--- src/rtl/branch_target_buffer.sv ---
// Direct-mapped branch target buffer for the fetch stage. Looks up the fetch PC,
// predicts the next PC, learns taken branches, and clears itself with a flush sweep.
module branch_target_buffer #(
  parameter int ENTRIES = 4,
  parameter int AW      = 32
) (
  input  logic                       CLK,
  input  logic                       nRST,
  input  logic [AW-1:0]              ifpc,
  input  logic                       prtaken,
  output logic [$clog2(ENTRIES)-1:0] ifprindex,
  output logic                       hit,
  output logic                       predtaken,
  output logic [AW-1:0]              npc_pred,
  input  logic                       mmupd,
  input  logic [AW-1:0]              mmpc,
  input  logic [AW-1:0]              mmtarget,
  input  logic                       mmtaken,
  input  logic                       flush_req,
  output logic                       flush_busy
);

  localparam int IDX = $clog2(ENTRIES);
  localparam int TW  = AW - IDX - 2;

  typedef enum logic {IDLE, SWEEP} state_t;

  state_t               state, state_nxt;
  logic [IDX-1:0]       ptr, ptr_nxt;
  logic [ENTRIES-1:0]   valid;
  logic [TW-1:0]        tag_mem    [ENTRIES];
  logic [AW-1:0]        target_mem [ENTRIES];

  logic [IDX-1:0]       lk_idx, up_idx;
  logic [TW-1:0]        lk_tag, up_tag;
  logic                 wr_en;

  // The word-offset bits of both PCs play no part in indexing or tagging.
  logic unused_pc_bits;
  assign unused_pc_bits = &{1'b0, ifpc[1:0], mmpc[1:0]};

  assign lk_idx = ifpc[IDX+1:2];
  assign lk_tag = ifpc[AW-1:IDX+2];
  assign up_idx = mmpc[IDX+1:2];
  assign up_tag = mmpc[AW-1:IDX+2];

  // Only IDLE accepts updates, and a simultaneous flush request pre-empts them.
  assign wr_en = mmupd & mmtaken & (state == IDLE) & ~flush_req;

  assign flush_busy = (state == SWEEP);
  assign ifprindex  = lk_idx;
  assign hit        = valid[lk_idx] & (tag_mem[lk_idx] == lk_tag) & ~flush_busy;
  assign predtaken  = hit & prtaken;
  assign npc_pred   = predtaken ? target_mem[lk_idx] : ifpc + AW'(4);

  always_ff @(posedge CLK or negedge nRST) begin
    if (!nRST) begin
      state <= IDLE;
      ptr   <= '0;
    end else begin
      // NOTE: sequential state uses non-blocking assignments so every register
      // samples pre-edge values, independent of block ordering.
      state <= state_nxt;
      ptr   <= ptr_nxt;
    end
  end

  always_comb begin
    // NOTE: defaults first so every path assigns every output; no latches.
    state_nxt = state;
    ptr_nxt   = ptr;
    unique case (state)
      IDLE: begin
        if (flush_req) begin
          state_nxt = SWEEP;
          ptr_nxt   = '0;
        end
      end
      SWEEP: begin
        ptr_nxt = ptr + IDX'(1);
        if (ptr == IDX'(ENTRIES - 1)) state_nxt = IDLE;
      end
      default: state_nxt = IDLE;
    endcase
  end

  always_ff @(posedge CLK or negedge nRST) begin
    if (!nRST) begin
      valid <= '0;
    end else if (state == SWEEP) begin
      valid[ptr] <= 1'b0;
    end else if (wr_en) begin
      valid[up_idx] <= 1'b1;
    end
  end

  // NOTE: tag and target storage is deliberately left unreset; the valid bits
  // alone decide whether its contents are ever used, so it can map to plain RAM.
  always_ff @(posedge CLK) begin
    if (wr_en) begin
      tag_mem[up_idx]    <= up_tag;
      target_mem[up_idx] <= mmtarget;
    end
  end

endmodule

--- config.mk ---
export PLATFORM = asap7
export DESIGN_NAME = branch_target_buffer
export DESIGN_NICKNAME = d
export VERILOG_FILES = /design/src/rtl/branch_target_buffer.sv
export SDC_FILE = /design/constraint.sdc
export NUM_CORES = 1
export LEC_CHECK = 0
export BUFFER_PORTS_ARGS = -buffer_cell BUFx4_ASAP7_75t_R
export CORE_MARGIN = 1
export CORE_UTILIZATION = 65
export CORNER = TC
export CTS_CLUSTER_DIAMETER = 40
export DETAILED_ROUTE_END_ITERATION = 8
export GPL_ROUTABILITY_DRIVEN = 0
export PLACE_DENSITY = 0.88
export SLEW_MARGIN = 20
export SYNTH_ARGS = -nofsm -noshare
export SYNTH_HDL_FRONTEND = slang
export SYNTH_SLANG_ARGS = --single-unit
--- constraint.sdc ---
# times in ps, capacitances in fF
create_clock -name CLK -period 1060 [get_ports CLK]
set_clock_uncertainty 5 [all_clocks]
set_input_delay 159 -clock CLK [delete_from_list [all_inputs] [get_ports CLK]]
set_output_delay 159 -clock CLK [all_outputs]
set_load 1 [all_outputs]
==> impl_metrics.yaml, run 1 <==
clock_tree:
  cts_hold_buf: 0
  ctsResizeCount: 0
  cts_buffers: 29
  root_buffer: "BUFx4"
  cts.htree.levels: 1
  cts_buffer_depth: 3
  clk_latency_ps: 102
  clkSinkCount: 247
  postCtsSetupBuffers: 0
  clkSlewWorstSetupHoldPaths_ps: 16
  cts_tree: "done"
setup_path:
  crit_path_max_incr_delay_ps: 94
  critPathArrivalTime_ps: 763
  cp_max_fo: 54
  cp_data_required_time_ps: 896
  cp-end-kind: "primary output"
  crit_type: "input pin to primary output"
  crit_path_cell_trace: "BUFx4 > INVx2 > BUFx3 > OA211x2 > OA21x2 > OR4x1 > OR3x1 > OR5x1 > BUFx3 > NOR2x2 > AO21x1 > BUFx4"
  slowest_stage: "INVx2"
  start_kind: "input pin"
run:
  maxCapViolations: 0
yosys:
  synth_fa_ha_area_frac: 0
  synthFlopType: "DFFHQNx1"
  synth.distinct_cells: 36
  synthXorXnorAreaFrac: 0.04044
  syn_avg_cell_area_sq_um: 0.1246
  synth_simple_gate_area_frac: 0.2600
  synth_comb_area_leader: "simple AND/OR/NAND/NOR gates"
  synth_compound_area_frac: 0.2508
  synthArstFlopShare: 0.02834
  synth.cell_area_sq_um: 190.4
  syn_inst: 1528
  ys_seq_elements: 247
  synth_warnings: 1
  ys_seq_area_frac: 0.3816
sta:
  finalHoldViolCount: 0
  maxSlewViolCount: 0
  tightest_slew_ps: 253.9
  setup_tns_ps: 0
  rsz0062_at_grt: "false"
  finalCritPeriodShare: 0.8747
  finalSetupViolCount: 0
  period_minus_slack_ps: 927.2
  max_freq_mhz: 1078
  slew_headroom: 0.2066
  setup_ws_ps: 132.8
placement:
  place_inst: 1696
  portBuffers: 136
  hpwlAfterDp_mm: 2.658
  pre_cts_slack_ps: 145.7
route:
  first_pass_iters: 4
  drt-initial-drc-count: 272
  routed_wl_mm: 3.924
  drc: 0
  wl_per_cell_um: 2.242
  via_per_inst: 7.705
  via_count: 13480
  ant_nets: 0
global_routing:
  grt_max_degree: 122
  grt_overflow: 0
  grt_pass1_vias: 12070
  grtUsageTotal: 0.1281
  use_m3: 0.2529
  grt_util_m2: 0.3039
  grt-busiest-layer: "M2"
  grt_pass1_wl_mm: 6.109
  grtUsagem4: 0.03644
power:
  p_total_mw: 1.331
  p_leak_nw: 169.3
  power.density_nw_per_um2: 6378
  vdd_drop_max_uv: 2657
worst_hold_path:
  hold_path_class: "input pin to asynchronous set/reset pin"
floorplan:
  die_area_sq_um: 365.3
  rows: 63
  fp.dieH_um: 19.11
  die_x_um: 19.11
  io_pins: 139
  initial_core_util: 0.6558
  core_sq_um: 290.3
layout:
  final_nets: 1705
  final_cell_mix: "328 x AO21x1, 248 x NOR2x1, 240 x DFFHQNx1"
  final_common_cell: "AO21x1"
  synthToLayoutAreaGrowth_pct: 9.613
  diodes: 0
  final_cells: 1750
  fillers: 1466
  drive_gt1_frac: 0.2943
outcome:
  status: "complete, no violations"
synthesized netlist by cell type (18+ instances only):
cell / n / share of area
XOR2x2: 18 / 0.015
OAI21x1: 30 / 0.018
NAND2x1: 76 / 0.035
OR3x1: 18 / 0.0083
BUFx2: 102 / 0.039
XNOR2x2: 30 / 0.025
OA211x2: 58 / 0.036
AND3x1: 29 / 0.013
AO21x1: 328 / 0.15
OR2x2: 44 / 0.020
NOR2x1: 248 / 0.11
INVx1: 83 / 0.019
OA21x2: 40 / 0.021
DFFHQNx1: 240 / 0.37
AND4x1: 21 / 0.011
AND2x2: 69 / 0.032
registers in the layout, indices dropped and copies added, names as in the netlist:
| signal | cells |
|---|---|
| flush_busy | 1 |
| ptr | 2 |
| tag_mem | 112 |
| target_mem | 128 |
| valid | 4 |
cells by family after synthesis:
family,count (synthesis)
AOI/OAI and AO/OA,490
xor gates and xnor gates,48
buffers and inverters,198
DFF,247
other,1
and+or+nand+nor,544
layer usage:
layer / wire, um / share of wire
M7: 0 / 0
M6: 2 / 0.00051
M4: 525 / 0.13
M3: 1838 / 0.47
M5: 152 / 0.039
M2: 1406 / 0.36
power breakdown:
group	internal (mW)	switching [mW]
registers	0.545	0.107
logic	0.283	0.178
clock network	0.120	0.0973
total	0.948	0.383
worst paths after layout:
kind / start / endpoint / slack (ps) / cells past startpoint
setup / recovery: ifpc[2] / npc_pred[18] / 133 / 12
hold / removal: nRST / valid[2] / 47 / 1
setup reg to reg: flush_busy / tag_mem[2][27] / 662 / 7
hold reg to reg: tag_mem[1][14] / tag_mem[1][14] / 64 / 2
max in group asynchronous: nRST / flush_busy / 983 / 1
min in group CLK: tag_mem[1][14] / tag_mem[1][14] / 64 / 2
worst max-delay path, delay by kind of cell:
kind            cells  cell delay (ps)
buf+inv             5              285
simple gates        4              177
compound gates      3              115
through the flow:
stage | utilization | instance area (sq um) | hold WS, ps
after global routing | 0.7189 | 208.7 | 40.00
after global placement | 0.6911 | 200.6 | 62.37
final | 0.7189 | 208.7 | 46.54
after CTS | 0.7158 | 207.8 | 44.81
after detailed placement | 0.6911 | 200.6 | 63.18
after floorplan | - | 190.6 | 60.77
area by class of cell:
| cell class | instances | area [sq um] | area share |
|---|---|---|---|
| Multi-Input combinational cell | 1082 | 104.9 | 0.5030 |
| Sequential cell | 247 | 72.64 | 0.3481 |
| Timing Repair Buffer | 153 | 16.24 | 0.07784 |
| Clock buffer | 50 | 6.998 | 0.03354 |
| Tap cell | 126 | 3.674 | 0.01761 |
| Inverter | 83 | 3.660 | 0.01754 |
| Tie cell | 7 | 0.3062 | 0.001467 |
| Clock inverter | 2 | 0.1895 | 0.0009084 |
Power figures use the tool's default switching activity.
==> run 2: changes to the inputs <==
CELL_PAD_IN_SITES_DETAIL_PLACEMENT = 1   (was default)
CELL_PAD_IN_SITES_GLOBAL_PLACEMENT = 1   (was default)
CORE_UTILIZATION = 51   (was 65)
PLACE_DENSITY = default   (was 0.88)
PLACE_DENSITY_LB_ADDON = 0.1   (was default)
==> run 2 against run 1 <==
  * Die area is 24% higher
  * Flip-flop and latch count is the same
  * Total power rose by 0.98%
  * Fmax rose by 2.4%
  * Final cell count rose by 1.1%
  * Combinational power about the same
  * Sequential share of layout area fell by 0.39 points
  * Critical path depth is 1 lower
  * Via count down 1.1%
  * Highest routed layer is now M5
==> impl_metrics.yaml, run 2 (synthesized netlist as in run 1, its figures left out) <==
outcome:
  status: "complete, no violations"
layout:
  final_common_cell: "AO21x1"
  drive_gt1_frac: 0.2956
  diodes: 0
  synthToLayoutAreaGrowth_pct: 10.85
  largest_reg_flops: 128
  final_cell_mix: "328 x AO21x1, 248 x NOR2x1, 240 x DFFHQNx1"
  final_nets: 1708
  reg_top3: "target_mem x128, tag_mem x112, valid x4"
  top_register: "target_mem"
power:
  p_total_mw: 1.344
  vdd_drop_max_uv: 1481
  p_leak_nw: 174.5
  power.density_nw_per_um2: 6369
sta:
  max_freq_mhz: 1104
  setup_tns_ps: 0
  finalHoldViolCount: 0
  fin_hold_ws_ps: 47.49
  slew_headroom: 0.1198
  period_minus_slack_ps: 905.8
  rsz0062_at_grt: "false"
  finalCritPeriodShare: 0.8545
  maxSlewViolCount: 0
  finalSetupViolCount: 0
  tightest_slew_ps: 281.7
clock_tree:
  postCtsSetupBuffers: 0
  root_buffer: "BUFx4"
  cts_buffer_depth: 3
  clk_latency_ps: 103
  cts.htree.levels: 1
  cts_hold_buf: 0
  clkSlewWorstSetupHoldPaths_ps: 15
  cts_buffers: 30
  cts_tree: "done"
  clkSinkCount: 247
  ctsResizeCount: 0
route:
  route.m3.wl_mm: 2.087
  wl_m2_mm: 1.791
  routed_wl_mm: 4.426
  drt-initial-drc-count: 282
  ant_nets: 0
  first_pass_iters: 4
  via_per_inst: 7.536
  via_count: 13330
  wl_m4_um: 366
  drc: 0
  wl_per_cell_um: 2.502
floorplan:
  fp.dieH_um: 21.32
  die_area_sq_um: 454.5
  die_x_um: 21.32
  io_pins: 139
  core_sq_um: 369.6
  rows: 71
  initial_core_util: 0.5151
setup_path:
  crit_path_max_incr_delay_ps: 76
  crit_path_cell_trace: "BUFx4 > INVx2 > BUFx3 > AO21x1 > XOR2x2 > NAND2x1 > AO211x2 > OR4x1 > NOR2x2 > AO21x1 > BUFx4"
  critPathArrivalTime_ps: 742
  crit_type: "input pin to primary output"
  start_kind: "input pin"
  cp-end-kind: "primary output"
  cp_max_fo: 49
  cp.buffers_inverters: 4
  path_delay_family: "buffers and inverters"
  slowest_stage: "INVx2"
  cp_data_required_time_ps: 896
global_routing:
  grtUsageTotal: 0.1153
  grt_max_degree: 116
  grt_pass1_vias: 12670
  grt_pass1_wl_mm: 6.744
  grt_overflow: 0
run:
  maxCapViolations: 0
placement:
  hpwlAfterDp_mm: 3.000
  portBuffers: 136
worst_hold_path:
  hold_path_class: "input pin to asynchronous set/reset pin"
==> run 2: cell count changes in the layout (fill, tap and decap cells not counted), sizes merged <==
cell and change:
BUF +5, INV -2
==> run 2: final cells by class <==
cell class / count / area [sq um]
Inverter: 83 / 3.660
Tap cell: 142 / 4.141
Clock buffer: 53 / 7.625
Tie cell: 7 / 0.3062
Timing Repair Buffer: 155 / 17.70
Fill cell: 2679 / 158.5
Sequential cell: 247 / 72.64
Multi-Input combinational cell: 1082 / 104.9
==> run 2: worst reg2reg max path, stage delays in order (launching register included) <==
cell and delay (ps):
DFFASRHQNx1 88, AND4x1 67, AND3x1 117, BUFx6f 73, BUFx24 59, NOR2x1 54
AO21x1 25
==> run 2: metrics by stage <==
step / std cells / utilization / setup WS, ps / instance area (sq um)
after detailed placement: 1711 / 0.5444 / 174.5 / 201.2
final: 1769 / 0.5710 / 154.2 / 211.0
after CTS: 1764 / 0.5651 / 173.3 / 208.8
after global routing: 1769 / 0.5710 / 128.2 / 211.0
after floorplan: 1534 / - / 385.5 / 190.6
after global placement: 1711 / 0.5444 / 169.3 / 201.2
==> run 2: path summary, 6_finish.rpt <==
kind	start	to	cells after the start	slack, ps
worst max-delay path	ifpc[3]	npc_pred[28]	11	154
worst min-delay path	nRST	valid[3]	1	47
worst max register to register	flush_busy	target_mem[2][23]	6	564
worst min register to register	tag_mem[1][14]	tag_mem[1][14]	2	63
max in group asynchronous	nRST	valid[2]	1	984
min in group CLK	tag_mem[1][14]	tag_mem[1][14]	2	63
==> run 2: where the power goes <==
group          switching, mW  internal, mW
registers              0.107         0.545
logic                  0.178         0.284
clock network         0.0979         0.131
total                  0.384         0.960
==> run 2: metal layers <==
layer	track usage	share of wire
M3	0.2299	0.47
M4	0.02755	0.083
M6	0	0
M7	0	0
M2	0.2753	0.40
M5	0.02984	0.040
==> run 3: changes to the inputs <==
ABC_AREA = 1   (was default)
==> run 3 against run 2 <==
  * Combinational power about the same
  * Count of clock-buffer cells in the layout up 2
  * Register-to-register slack better by 40 ps
  * Via count up 2.7%
  * Critical path depth up 3
  * Routed wire length up 0.99%
  * Worst hold slack worse by 3.8 ps
  * Global-route usage down 0.33 points
  * Final cell count up 7.9%
  * Non-clock buffer count down 1
  * Utilization down 0.15 points
  * Highest routed layer unchanged
==> impl_metrics.yaml, run 3 <==
outcome:
  status: "complete, no violations"
yosys:
  syn_avg_cell_area_sq_um: 0.1225
  synth.distinct_cells: 33
  synthTopCellsByCount: "346 x NOR2x1, 252 x AO21x1, 240 x DFFHQNx1"
  yosys-top-cells-area: "DFFHQNx1 35%, NOR2x1 15%, AO21x1 11%, NAND2x1 6.6%, OAI21x1 5.7%"
  ys_seq_area_frac: 0.3595
  yosysTopAreaCellShare: 0.3463
  synthArstFlopShare: 0.02834
  syn_inst: 1650
  synth_most_common_cell: "NOR2x1"
  yosysTopAreaCell: "DFFHQNx1"
  ys_seq_elements: 247
  synth_warnings: 1
  synth.cell_area_sq_um: 202.1
  synthFlopType: "DFFHQNx1"
route:
  first_pass_iters: 4
  wl_per_cell_um: 2.342
  via_per_inst: 7.174
  drt-initial-drc-count: 223
  routed_wl_mm: 4.470
  ant_nets: 0
  via_count: 13700
  drc: 0
clock_tree:
  cts_tree: "done"
  postCtsSetupBuffers: 0
  ctsResizeCount: 0
  clkSlewWorstSetupHoldPaths_ps: 17
  clk_latency_ps: 106
  cts_buffer_depth: 3
  cts.htree.levels: 1
  clkSinkCount: 247
  root_buffer: "BUFx4"
  cts_buffers: 31
  cts_hold_buf: 0
power:
  power.density_nw_per_um2: 6091
  p_leak_nw: 167.9
  vdd_drop_max_uv: 1613
sta:
  finalCritPeriodShare: 0.8656
  max_freq_mhz: 1090
  maxSlewViolCount: 0
  finalHoldViolCount: 0
  rsz0062_at_grt: "false"
  period_minus_slack_ps: 917.5
  finalSetupViolCount: 0
  tightest_slew_ps: 275.1
  setup_tns_ps: 0
  slew_headroom: 0.1403
setup_path:
  slowest_stage: "NAND2x2"
  cp.buffers_inverters: 4
  path_delay_family: "simple AND/OR/NAND/NOR gates"
  crit_path_max_incr_delay_ps: 71
  critPathArrivalTime_ps: 754
  start_kind: "input pin"
  cp_data_required_time_ps: 896
  cp-end-kind: "primary output"
  crit_path_cell_trace: "BUFx5 > BUFx10 > OR2x2 > AOI21x1 > OAI21x1 > NAND2x1 > NOR2x1 > AND2x2 > NAND2x1 > NOR2x2 > NAND2x2 > BUFx3 > OAI21x1 > BUFx4"
  crit_type: "input pin to primary output"
  cp_max_fo: 109
global_routing:
  grt_pass1_vias: 13140
  grt_max_degree: 122
  grt_overflow: 0
  grt_pass1_wl_mm: 6.939
  grtUsageTotal: 0.1120
floorplan:
  rows: 73
  fp.dieH_um: 21.91
  die_x_um: 21.91
  io_pins: 139
  die_area_sq_um: 479.8
  initial_core_util: 0.5159
  core_sq_um: 391.7
layout:
  fin_area_sq_um: 223.1
  utilization: 0.5695
  final_cells: 1909
  final_common_cell: "NOR2x1"
  drive_gt1_frac: 0.1764
  reg_top3: "target_mem x128, tag_mem x112, valid x4"
  final_cell_mix: "346 x NOR2x1, 252 x AO21x1, 240 x DFFHQNx1"
  synthToLayoutAreaGrowth_pct: 10.39
  largest_reg_flops: 128
  final_nets: 1841
  top_register: "target_mem"
  diodes: 0
run:
  maxCapViolations: 0
worst_hold_path:
  hold_path_class: "input pin to asynchronous set/reset pin"
placement:
  hpwlAfterDp_mm: 3.045
  portBuffers: 136
  placed_cell_area_sq_um: 213.0
  place_inst: 1848
[run 3: cell count changes after synthesis, moves of 24 or more]
cell / change
AND2x2: -48
OR2x2: -41
XNOR2x2: -27
AOI221x1: +28
NOR2x1: +98
OA211x2: -27
AO21x1: -76
AOI21x1: +63
INVx1: +103
NAND3x1: +24
OAI21x1: +69
OA21x2: -36
NAND2x1: +76
[run 3: final cells by class]
class / instances / area [sq um]
tie: 7 / 0.3062
sequential: 247 / 72.64
timing repair buffer: 154 / 17.39
clock inverter: 2 / 0.1458
multi-input combinational: 1110 / 111.9
clock buffer: 55 / 8.136
tap: 146 / 4.257
inverter: 188 / 8.296
fill: 2853 / 168.6
[run 3: metrics by stage]
step / worst slack (ps) / hold slack (ps) / power, mW
after floorplan: 435.1 / 63.96 / 1.065
after global routing: 139.7 / 32.27 / 1.408
final: 142.5 / 43.65 / 1.359
after global placement: 175.1 / 66.05 / 1.113
after CTS: 169.3 / 38.34 / 1.363
after detailed placement: 170.4 / 66.08 / 1.122
[run 3: final timing paths]
kind | from | to | slack, ps | cells past startpoint
min in group CLK | target_mem[2][15] | target_mem[2][15] | 67 | 2
max reg2reg | flush_busy | tag_mem[2][10] | 604 | 9
min reg2reg | target_mem[2][15] | target_mem[2][15] | 67 | 2
max | ifpc[2] | npc_pred[19] | 142 | 14
min | nRST | flush_busy | 44 | 1
max in group asynchronous | nRST | valid[2] | 988 | 1
[run 3: cell families after synthesis]
group	share of synthesized area
AOI/OAI and AO/OA	0.2584
xor gates and xnor gates	0.02540
buffers and inverters	0.08658
DFF	0.3595
other	0.0002165
and+or+nand+nor	0.2700
[run 3: power breakdown]
| group | switching, mW | total [mW] | leakage [nW] | internal [mW] |
|---|---|---|---|---|
| Clock | 0.101 | 0.244 | 10.9 | 0.142 |
| Sequential | 0.116 | 0.656 | 56.0 | 0.541 |
| Combinational | 0.210 | 0.459 | 101 | 0.248 |
| Total | 0.427 | 1.36 | 168 | 0.932 |
[run 3: worst reg2reg max path, stage delays in order, from the launching register on]
cell	delay, ps
DFFASRHQNx1	88
INVx1	26
NOR2x1	27
AND3x1	49
AND3x1	37
BUFx6f	28
BUFx24	38
BUFx24	69
NOR2x1	55
AO21x1	25
[run 3: per-layer routing]
| metal | routed length [um] | up-vias | GRT usage |
|---|---|---|---|
| M1 | - | 5499 | - |
| M2 | 1908 | 7551 | 0.2714 |
| M3 | 2104 | 510 | 0.2227 |
| M4 | 310 | 136 | 0.02706 |
| M5 | 148 | 0 | 0.02459 |
| M6 | 0 | 0 | 0 |
| M7 | 0 | - | 0 |
